$ cat config.mk
export PLATFORM = asap7
export DESIGN_NAME = joystick_autorepeat_ctrl
export DESIGN_NICKNAME = d
export VERILOG_FILES = /design/src/rtl/autorepeat_pkg.sv /design/src/rtl/autorepeat_tick_gen.sv /design/src/rtl/joystick_autorepeat_ctrl.sv
export SDC_FILE = /design/constraint.sdc
export NUM_CORES = 1
export LEC_CHECK = 0
export BUFFER_PORTS_ARGS = -buffer_cell BUFx2_ASAP7_75t_R
export CELL_PAD_IN_SITES_DETAIL_PLACEMENT = 0
export CELL_PAD_IN_SITES_GLOBAL_PLACEMENT = 2
export CORE_ASPECT_RATIO = 1.2
export CORE_MARGIN = 3
export CORE_UTILIZATION = 43
export CORNER = BC
export CTS_BUF_LIST = BUFx4_ASAP7_75t_R
export DETAILED_ROUTE_END_ITERATION = 10
export PLACE_DENSITY_LB_ADDON = 0.1
export SETUP_SLACK_MARGIN = 2.0
export SLEW_MARGIN = 20
export SYNTH_ARGS = -nofsm -noshare
export SYNTH_HDL_FRONTEND = slang
export SYNTH_SLANG_ARGS = --single-unit
$ cat constraint.sdc
# times in ps, capacitances in fF
create_clock -name clk -period 280 [get_ports clk]
set_clock_uncertainty 5 [all_clocks]
set_input_delay 0 -clock clk [delete_from_list [all_inputs] [get_ports clk]]
set_output_delay 0 -clock clk [all_outputs]
set_load 0.5 [all_outputs]
$ cat src/rtl/autorepeat_pkg.sv
// Shared types and helpers for the joystick auto-repeat controller.
// Optional repeat acceleration is selected with the AUTOREPEAT_ACCEL_EN macro.
package autorepeat_pkg;

  typedef enum logic [1:0] {
    ST_IDLE   = 2'd0,
    ST_DELAY  = 2'd1,
    ST_REPEAT = 2'd2
  } ar_state_t;

  // Width of a per-channel tick counter that must reach max(hold, rep) without wrapping.
  function automatic int cnt_width(input int hold, input int rep);
    int m;
    m = (hold > rep) ? hold : rep;
    return $clog2(m + 1);
  endfunction

endpackage

$ cat src/rtl/autorepeat_tick_gen.sv
// Free-running tick strobe shared by all auto-repeat channels.
// Count runs 0..TICK_CYCLES-1 while enabled; tick is high while the count sits at TICK_CYCLES-1.
module autorepeat_tick_gen #(
  parameter int TICK_CYCLES = 1_000_000
) (
  input  logic clk,
  input  logic reset_n,
  input  logic enable,
  output logic tick
);

  localparam int W = $clog2(TICK_CYCLES);
  localparam logic [W-1:0] LAST = W'(TICK_CYCLES - 1);

  logic [W-1:0] count_q, count_d;
  logic         tick_q, tick_d;

  always_comb begin
    count_d = '0;
    if (enable && (count_q != LAST)) begin
      count_d = count_q + 1'b1;
    end
    // Registered decode of the next count keeps tick aligned with count == LAST.
    tick_d = (count_d == LAST);
  end

  always_ff @(posedge clk or negedge reset_n) begin
    if (!reset_n) begin
      count_q <= '0;
      tick_q  <= 1'b0;
    end else begin
      count_q <= count_d;
      tick_q  <= tick_d;
    end
  end

  assign tick = tick_q;

endmodule

$ cat src/rtl/joystick_autorepeat_ctrl.sv
// Per-button press/hold/repeat pulse generator driven by one shared tick.
// Define AUTOREPEAT_ACCEL_EN to halve the repeat period after ACCEL_AFTER repeats.
module joystick_autorepeat_ctrl
  import autorepeat_pkg::*;
#(
  parameter int N_BTN        = 5,
  parameter int TICK_CYCLES  = 1_000_000,
  parameter int HOLD_TICKS   = 40,
  parameter int REPEAT_TICKS = 10,
  parameter int ACCEL_AFTER  = 4
) (
  input  logic             clk,
  input  logic             reset_n,
  input  logic             enable,
  input  logic [N_BTN-1:0] btn_level,
  output logic [N_BTN-1:0] pulse,
  output logic [N_BTN-1:0] held,
  output logic             tick
);

  localparam int CNT_W = cnt_width(HOLD_TICKS, REPEAT_TICKS);
  localparam logic [CNT_W-1:0] HOLD_LAST = CNT_W'(HOLD_TICKS - 1);
  localparam logic [CNT_W-1:0] REP_LAST  = CNT_W'(REPEAT_TICKS - 1);
`ifdef AUTOREPEAT_ACCEL_EN
  localparam int FAST_TICKS = (REPEAT_TICKS / 2 > 1) ? REPEAT_TICKS / 2 : 1;
  localparam logic [CNT_W-1:0] FAST_LAST = CNT_W'(FAST_TICKS - 1);
  localparam int ACC_W = $clog2(ACCEL_AFTER + 2);
  localparam logic [ACC_W-1:0] ACC_SAT = ACC_W'(ACCEL_AFTER);
`endif

  autorepeat_tick_gen #(
    .TICK_CYCLES(TICK_CYCLES)
  ) u_tick_gen (
    .clk    (clk),
    .reset_n(reset_n),
    .enable (enable),
    .tick   (tick)
  );

  for (genvar i = 0; i < N_BTN; i++) begin : g_chan
    ar_state_t        state_q, state_d;
    logic [CNT_W-1:0] cnt_q, cnt_d;
    logic [CNT_W-1:0] period_last;
    logic             pulse_q, pulse_d;
    logic             held_q, held_d;
`ifdef AUTOREPEAT_ACCEL_EN
    logic [ACC_W-1:0] rep_q, rep_d;
    assign period_last = (rep_q == ACC_SAT) ? FAST_LAST : REP_LAST;
`else
    assign period_last = REP_LAST;
`endif

    always_comb begin
      state_d = state_q;
      cnt_d   = cnt_q;
      pulse_d = 1'b0;
`ifdef AUTOREPEAT_ACCEL_EN
      rep_d   = rep_q;
`endif
      if (!enable) begin
        state_d = ST_IDLE;
        cnt_d   = '0;
      end else begin
        unique case (state_q)
          ST_IDLE: begin
            if (btn_level[i]) begin
              pulse_d = 1'b1;
              state_d = ST_DELAY;
              cnt_d   = '0;
            end
          end
          ST_DELAY: begin
            // Release wins over a tick arriving in the same cycle.
            if (!btn_level[i]) begin
              state_d = ST_IDLE;
              cnt_d   = '0;
            end else if (tick) begin
              if (cnt_q == HOLD_LAST) begin
                pulse_d = 1'b1;
                state_d = ST_REPEAT;
                cnt_d   = '0;
`ifdef AUTOREPEAT_ACCEL_EN
                rep_d   = '0;
`endif
              end else begin
                cnt_d = cnt_q + 1'b1;
              end
            end
          end
          ST_REPEAT: begin
            if (!btn_level[i]) begin
              state_d = ST_IDLE;
              cnt_d   = '0;
            end else if (tick) begin
              if (cnt_q == period_last) begin
                pulse_d = 1'b1;
                cnt_d   = '0;
`ifdef AUTOREPEAT_ACCEL_EN
                if (rep_q != ACC_SAT) rep_d = rep_q + 1'b1;
`endif
              end else begin
                cnt_d = cnt_q + 1'b1;
              end
            end
          end
          default: begin
            state_d = ST_IDLE;
            cnt_d   = '0;
          end
        endcase
      end
      held_d = (state_d != ST_IDLE);
    end

    always_ff @(posedge clk or negedge reset_n) begin
      if (!reset_n) begin
        state_q <= ST_IDLE;
        cnt_q   <= '0;
        pulse_q <= 1'b0;
        held_q  <= 1'b0;
`ifdef AUTOREPEAT_ACCEL_EN
        rep_q   <= '0;
`endif
      end else begin
        state_q <= state_d;
        cnt_q   <= cnt_d;
        pulse_q <= pulse_d;
        held_q  <= held_d;
`ifdef AUTOREPEAT_ACCEL_EN
        rep_q   <= rep_d;
`endif
      end
    end

    assign pulse[i] = pulse_q;
    assign held[i]  = held_q;
  end

endmodule

==> impl_metrics.tcl, run 1 <==
set metrics [dict create \
    cp_data_required_time_ps 307 \
    synthFlopType "DFFASRHQNx1" \
    drive_above_1_share 0.284 \
    pre_cts_slack_ps 37.9 \
    yosys.area.top_type "DFFASRHQNx1" \
    crit_chain "OR5x1 -> OR3x1 -> OR4x1 -> AOI221x1 -> AND5x2" \
    fillCellCount 808 \
    power_mw 0.529 \
    syn_area_um2 62.5 \
    ys_top_cells_by_count "DFFASRHQNx1 (71), INVx1 (50), AND2x2 (46)" \
    rsz0062_at_grt "false" \
    yosysWarningCount 1 \
    track_usage 0.0418 \
    synth.ff_latch_count 71 \
    ys_seq_area_frac 0.430 \
    fin_ws_ps 34.1 \
    htreeDepth 3 \
    clock_latency_ps 47 \
    ys_top_cells_by_area "DFFASRHQNx1 (43%), AND2x2 (6.4%), AO21x1 (5.5%)" \
    outcome "completed" \
    ant_nets 0 \
    synth_top_area_frac 0.430 \
    dpl.hpwl_um 785 \
    post-cts-setup-buffer-count 0 \
    yosysMostFrequentCell "DFFASRHQNx1" \
    die_h_um 19.2 \
    dr_wl_m3_um 566 \
    setup_viol 0 \
    die_w_um 17.0 \
    setup_tns_ps 0 \
    hold_class "primary input to asynchronous set/reset pin" \
    multi_input_area_um2 31.5 \
    highest_layer "M5" \
    clk_path_buf_depth 2 \
    tightest_slew_ps 87.5 \
    fin_util 0.502 \
    core_area_um2 142 \
    num_rows 48 \
    grt_max_degree 72 \
    end_kind "flop" \
    cts_tree "done" \
    cts_root_buffer "BUFx4" \
    gp_congestion 0.530 \
    wl_m4_um 52 \
    final.min_clock_period_ps 246 \
    seq_area_um2 26.9 \
    cp_max_fo 12 \
    drv_cap 0 \
    area_delta_synth_final_pct 14.1 \
    slowest_delay_ps 57 \
    ir_drop_mv 2.60 \
    slew_violations 0 \
    ioPinCount 19 \
    grt_first_pass_wirelength_um 1830 \
    p_per_area_nw_per_um2 7410 \
    worstSetupPathType "flop to flop" \
    drtIter0Drc 76 \
    crit_path_top_delay_cell "DFFASRHQNx1" \
    viasPerCell 6.54 \
    vias 4266 \
    grt_pass1_vias 3981 \
    start_kind "flop" \
    cts.clk_slew.worst_paths_ps 16 \
    start_util 0.440 \
    dr.pass1.iters 4 \
    cts_resized 0 \
    overflow 0 \
    wl_per_cell_um 1.69 \
    slew_headroom 0.727 \
    drc 0 \
    arrival_ps 273 \
    n_antenna_cell 0 \
    syn_area_per_cell_um2 0.137 \
    synth_async_sr_flop_share 1.00 \
    min_period_over_period 0.878 \
    wirelength_um 1100 \
    dieArea_um2 327 \
    syn_inst 456 \
    critPathBufInv 0 \
    wl_m2_um 454 \
    p_leak_nw 34.2 \
    cts.sinks 71 \
    cts_buffers 9 \
    ys_types 32 \
    crit_family "simple AND/OR/NAND/NOR gates" \
    timing.hold.ws_ps 0.918 \
    portBuffers 18 \
    fmax_ghz 4.07 \
    fin_nets 562 \
    finalHoldViolCount 0 \
]
layout by cell type (no fill, tap or decap):
master,Yosys,layout
AOI21x1,1,1
OR5x1,9,9
OR4x1,16,16
OA22x2,4,4
AOI211x1,2,2
BUFx3,1,2
OAI21x1,23,23
XOR2x2,7,7
TIEHIx1,1,71
AO22x1,6,6
OR2x2,16,16
INVx2,0,3
OA211x2,11,11
OAI22x1,5,5
AND2x2,46,46
AO211x2,1,1
AO21x1,39,39
BUFx2,21,35
OA31x2,1,1
AND4x1,1,1
XNOR2x2,7,7
BUFx16f,0,2
AOI221x1,1,1
NAND2x1,34,34
INVx1,50,50
BUFx4,0,10
NOR2x1,8,8
DFFASRHQNx1,71,71
BUFx6f,2,2
AO32x1,1,1
AND3x1,30,30
OR3x1,27,27
AND5x1,3,3
AND5x2,1,1
OA21x2,10,10
area by class of cell:
class	instances	share of cell area
inverter	50	0.0306
tap	96	0.0392
sequential	71	0.377
tie	71	0.0435
clock buffer	10	0.0143
multi-input combinational	310	0.441
timing repair buffer	41	0.0513
clock inverter	3	0.00245
path summary, 6_finish.rpt:
kind / startpoint / to / slack (ps) / cells after the start
min in group clk: enable / u_tick_gen.count_q[3] / 0.9 / 3
worst min-delay path: reset_n / g_chan[3].cnt_q[2] / 0.9 / 5
worst min register to register: g_chan[1].cnt_q[4] / g_chan[1].cnt_q[4] / 47 / 2
max in group asynchronous: reset_n / g_chan[2].cnt_q[4] / 210 / 6
worst max-delay path: u_tick_gen.count_q[0] / u_tick_gen.tick / 34 / 5
worst max register to register: u_tick_gen.count_q[0] / u_tick_gen.tick / 34 / 5
flip-flops by register name, indices dropped and copies added, names as in the netlist:
name                cells
g_chan.state_q         10
g_chan.cnt_q           30
g_chan.pulse_q          5
u_tick_gen.count_q     20
g_chan.held_q           5
u_tick_gen.tick         1
where the power goes:
part	switching, mW	total, mW	internal, mW
sequential	0.00621	0.232	0.226
clock	0.126	0.214	0.0886
combinational	0.0471	0.0828	0.0357
total	0.179	0.529	0.350
metal layers:
layer,vias up,GRT usage
M1,1687,-
M2,2424,0.0924
M3,131,0.0869
M4,24,0.0101
M5,0,0.0121
M6,0,0
M7,-,0
worst reg2reg max path, stage delays in order (launching register included):
cell and delay (ps):
DFFASRHQNx1 57, OR5x1 40, OR3x1 50, OR4x1 38
AOI221x1 13, AND5x2 30
stage by stage:
stage / instance area [µm²] / cells
6_report: 71.4 / 652
5_1_grt: 71.4 / 652
4_1_cts: 70.7 / 650
3_5_place_dp: 68.3 / 620
3_3_place_gp: 68.3 / 620
2_1_floorplan: 65.6 / 526
timing repair:
action | CTS | global route
endpoints found under the setup margin | 0 | 0
hold buffers | 17 | 0
endpoints found under the hold margin | 112 | 0
cells by family (layout without fill, tap and decap cells):
logic type / Yosys count / in the layout / share of synthesized area
AOI/OAI and AO/OA: 105 / 105 / 0.188
other: 1 / 71 / 0.000699
buffers and inverters: 74 / 104 / 0.0655
xor gates and xnor gates: 14 / 14 / 0.0359
DFF: 71 / 71 / 0.430
and+or+nand+nor: 191 / 191 / 0.280
Power figures use the tool's default switching activity.
==> inputs of run 2 (changes only) <==
==> constraint.sdc (replaced) <==
# times in ps, capacitances in fF
create_clock -name clk -period 280 [get_ports clk]
set_clock_uncertainty 5 [all_clocks]
set_input_delay 56 -clock clk [delete_from_list [all_inputs] [get_ports clk]]
set_output_delay 56 -clock clk [all_outputs]
set_load 0.5 [all_outputs]
==> impl_metrics.tcl, run 2 (synthesis gave the netlist of run 1 again) <==
set metrics [dict create \
    vias 4134 \
    switching_share 0.362 \
    arrival_ps 275 \
    grt_pass1_vias 3925 \
    worstSetupPathType "flop to flop" \
    cts_buffers 9 \
    largest_reg_flops 30 \
    die_h_um 19.2 \
    die_w_um 17.0 \
    grt_max_degree 58 \
    n_antenna_cell 0 \
    r2r_start "u_tick_gen.count_q[0]" \
    drive_above_1_share 0.264 \
    final_cell_mix "DFFASRHQNx1 (71), TIEHIx1 (71), INVx1 (50)" \
    cts.clk_slew.worst_paths_ps 19 \
    gp_congestion 0.535 \
    reg2reg_to "u_tick_gen.tick" \
    overflow 0 \
    wl_per_cell_um 1.71 \
    setup_tns_ps 0 \
    post-cts-setup-buffer-count 0 \
    min_period_over_period 0.881 \
    fin_nets 544 \
    slew_violations 0 \
    reg2reg_depth 5 \
    pre_cts_slack_ps 38.7 \
    start_util 0.440 \
    track_usage 0.0420 \
    dieArea_um2 327 \
    portBuffers 18 \
    p_per_area_nw_per_um2 7680 \
    viasPerCell 6.49 \
    area_delta_synth_final_pct 11.4 \
    cts_tree "done" \
    setup_viol 0 \
    combPwrFrac 0.139 \
    rsz0062_at_grt "false" \
    cts_resized 0 \
    cts_root_buffer "BUFx4" \
    drc 0 \
    grt_first_pass_wirelength_um 1850 \
    drtIter0Drc 64 \
    ant_nets 0 \
    p_leak_nw 32.8 \
    fin_ws_ps 33.2 \
    dr.pass1.iters 4 \
    end_kind "flop" \
    p_clk_frac 0.429 \
    hold_class "primary input to asynchronous set/reset pin" \
    fmax_ghz 4.05 \
    final.min_clock_period_ps 247 \
    cts_hold_buf 0 \
    top_regs "g_chan.cnt_q x30, u_tick_gen.count_q x20, g_chan.state_q x10" \
    drv_cap 0 \
    slew_headroom 0.720 \
    cp_data_required_time_ps 308 \
    cts.sinks 71 \
    reg2reg_slack_ps 33 \
    ioPinCount 19 \
    htreeDepth 3 \
    start_kind "flop" \
    tightest_slew_ps 89.5 \
    core_area_um2 142 \
    clk_path_buf_depth 2 \
    dpl.hpwl_um 804 \
    cp_max_fo 12 \
    top_register "g_chan.cnt_q" \
    clock_latency_ps 48 \
    outcome "completed" \
    internal-power_mw 0.342 \
    num_rows 48 \
    p_seq_frac 0.432 \
    ir_drop_mv 3.60 \
    p_sw_mw 0.194 \
    finalHoldViolCount 0 \
    wirelength_um 1090 \
]
## run 2: worst max-delay path: stages (launching register included)
cell and delay (ps):
DFFASRHQNx1 58, OR5x1 40, OR3x1 49, OR4x1 35, AOI221x1 13, AND5x2 30
## run 2: power groups by stage
stage               logic [mW]  clock network (mW)  registers (mW)
finish                  0.0745               0.230           0.231
global route            0.0800               0.249           0.232
CTS                     0.0752               0.237           0.231
detailed placement      0.0749                   0           0.238
global placement        0.0751                   0           0.238
floorplan               0.0585                   0           0.237
## run 2: through the flow
| stage | utilization | cell area [µm²] | hold slack (ps) | cells | power, mW |
|---|---|---|---|---|---|
| finish | 0.491 | 69.7 | 6.86 | 637 | 0.536 |
| global route | 0.491 | 69.7 | 4.74 | 637 | 0.561 |
| CTS | 0.491 | 69.7 | 7.02 | 637 | 0.544 |
| detailed placement | 0.481 | 68.3 | 45.6 | 621 | 0.313 |
| global placement | 0.481 | 68.3 | 46.0 | 621 | 0.313 |
| floorplan | - | 65.6 | 34.1 | 526 | 0.296 |
## run 2: routing by layer
layer  vias to the layer above  wire length (µm)  global-route usage  share of wire
M1                        1654                 -                   -              -
M2                        2323               437              0.0913           0.40
M3                         134               563              0.0876           0.52
M4                          23                57              0.0105          0.052
M5                           0                31              0.0132          0.028
M6                           0                 0                   0              0
M7                           -                 0                   0              0
## run 2: cell type report
type                            count  area (µm²)
Multi-Input combinational cell    310        31.5
Clock buffer                        9       0.919
Inverter                           50        2.19
Clock inverter                      7       0.481
Tap cell                           96        2.80
Timing Repair Buffer               23        1.81
Sequential cell                    71        26.9
Fill cell                         785        72.4
Tie cell                           71        3.11
## run 2: worst max-delay path by stage
| stage | to | startpoint |
|---|---|---|
| 2_1_floorplan | u_tick_gen.tick | u_tick_gen.count_q[0] |
| 3_3_place_gp | u_tick_gen.tick | u_tick_gen.count_q[0] |
| 3_5_place_dp | u_tick_gen.tick | u_tick_gen.count_q[0] |
| 4_1_cts | u_tick_gen.tick | u_tick_gen.count_q[0] |
| 5_1_grt | u_tick_gen.tick | u_tick_gen.count_q[0] |
| 6_report | u_tick_gen.tick | u_tick_gen.count_q[0] |
==> inputs of run 3 (changes only) <==
Settings changed: MAX_ROUTING_LAYER set to M5.
==> impl_metrics.tcl, run 3 (synthesis gave the netlist of run 1 again) <==
set metrics [dict create \
    dieArea_um2 327 \
    cts_resized 0 \
    drc 0 \
    start_util 0.440 \
    arrival_ps 274 \
    ioPinCount 19 \
    cts_hold_buf 0 \
    slowest_delay_ps 58 \
    die_h_um 19.2 \
    wirelength_um 1070 \
    reg2reg_to "u_tick_gen.tick" \
    ir_drop_mv 3.23 \
    top_usage_layer "M2" \
    grt_max_degree 58 \
    drtIter0Drc 81 \
    clock_latency_ps 47 \
    rsz0062_at_grt "false" \
    die_w_um 17.0 \
    slew_violations 0 \
    fmax_ghz 4.06 \
    vias 4109 \
    post-cts-setup-buffer-count 0 \
    worstSetupPathType "flop to flop" \
    cp_max_fo 12 \
    track_usage 0.0531 \
    setup_viol 0 \
    portBuffers 18 \
    grt.m2_usage 0.0903 \
    fillCellCount 774 \
    crit_chain "OR5x1 -> OR3x1 -> OR4x1 -> AOI221x1 -> AND5x2" \
    p_per_area_nw_per_um2 7640 \
    grt_pass1_vias 3869 \
    grtUsagem4 0.0104 \
    min_period_over_period 0.879 \
    n_antenna_cell 0 \
    dpl.hpwl_um 798 \
    num_rows 48 \
    largest_reg_flops 30 \
    wl_per_cell_um 1.69 \
    tightest_slew_ps 90.9 \
    gp_congestion 0.594 \
    dr.pass1.iters 3 \
    power_mw 0.533 \
    reg2reg_slack_ps 34 \
    grt_first_pass_wirelength_um 1800 \
    top_register "g_chan.cnt_q" \
    cts_tree "done" \
    hold_class "primary input to asynchronous set/reset pin" \
    cts.clk_slew.worst_paths_ps 18 \
    top_regs "g_chan.cnt_q x30, u_tick_gen.count_q x20, g_chan.state_q x10" \
    r2r_start "u_tick_gen.count_q[0]" \
    drv_cap 0 \
    cts.sinks 71 \
    slew_headroom 0.716 \
    setup_tns_ps 0 \
    clk_path_buf_depth 2 \
    core_area_um2 142 \
    viasPerCell 6.45 \
    reg2reg_depth 5 \
    use_m3 0.0830 \
    area_delta_synth_final_pct 11.4 \
    p_leak_nw 32.8 \
    final.min_clock_period_ps 246 \
    final_cell_mix "DFFASRHQNx1 (71), TIEHIx1 (71), INVx1 (50)" \
    overflow 0 \
    fin_nets 544 \
    htreeDepth 3 \
    cts_root_buffer "BUFx4" \
    ant_nets 0 \
    start_kind "flop" \
    drive_above_1_share 0.264 \
    finalHoldViolCount 0 \
    cp_data_required_time_ps 308 \
    cts_buffers 9 \
    outcome "completed" \
    end_kind "flop" \
    crit_path_top_delay_cell "DFFASRHQNx1" \
]
run 3: per-stage QoR:
| stage | instance area, µm² | cells | hold WS [ps] | utilization | setup WS, ps |
|---|---|---|---|---|---|
| after floorplan | 65.6 | 526 | 34.1 | - | 40.4 |
| after global placement | 68.3 | 621 | 46.0 | 0.481 | 39.5 |
| after detailed placement | 68.3 | 621 | 45.4 | 0.481 | 38.9 |
| after CTS | 69.7 | 637 | 6.18 | 0.491 | 35.2 |
| after global routing | 69.7 | 637 | 4.85 | 0.491 | 28.2 |
| final | 69.7 | 637 | 6.63 | 0.491 | 34.0 |
run 3: final cells by class:
class | count | area, µm² | share of cell area
Tie cell | 71 | 3.11 | 0.0446
Clock inverter | 7 | 0.467 | 0.00669
Multi-Input combinational cell | 310 | 31.5 | 0.452
Sequential cell | 71 | 26.9 | 0.386
Clock buffer | 9 | 0.919 | 0.0132
Tap cell | 96 | 2.80 | 0.0402
Timing Repair Buffer | 23 | 1.81 | 0.0259
Inverter | 50 | 2.19 | 0.0314
run 3: worst max-delay path by stage:
stage	from	endpoint
3_5_place_dp	u_tick_gen.count_q[0]	u_tick_gen.tick
3_3_place_gp	u_tick_gen.count_q[0]	u_tick_gen.tick
2_1_floorplan	u_tick_gen.count_q[0]	u_tick_gen.tick
5_1_grt	u_tick_gen.count_q[0]	u_tick_gen.tick
4_1_cts	u_tick_gen.count_q[0]	u_tick_gen.tick
6_report	u_tick_gen.count_q[0]	u_tick_gen.tick
run 3: worst max-delay path: cells and delay by family (launching register included):
kind / cells / cell delay (ps)
AND/OR/NAND/NOR: 4 / 155
flip-flops: 1 / 58
AO/OA/AOI/OAI: 1 / 13
run 3: layer usage:
metal / wire length (µm) / share of wire / vias to the layer above
M7: 0 / 0 / -
M6: 0 / 0 / 0
M5: 32 / 0.030 / 0
M4: 57 / 0.053 / 25
M3: 541 / 0.50 / 137
M2: 443 / 0.41 / 2293
M1: - / - / 1654
run 3: power by group:
group | total (mW) | internal (mW) | switching, mW | leakage, nW
Sequential | 0.232 | 0.225 | 0.00624 | 7.22
Clock | 0.227 | 0.0874 | 0.139 | 0.978
Combinational | 0.0743 | 0.0289 | 0.0454 | 24.6
Total | 0.533 | 0.342 | 0.191 | 32.8
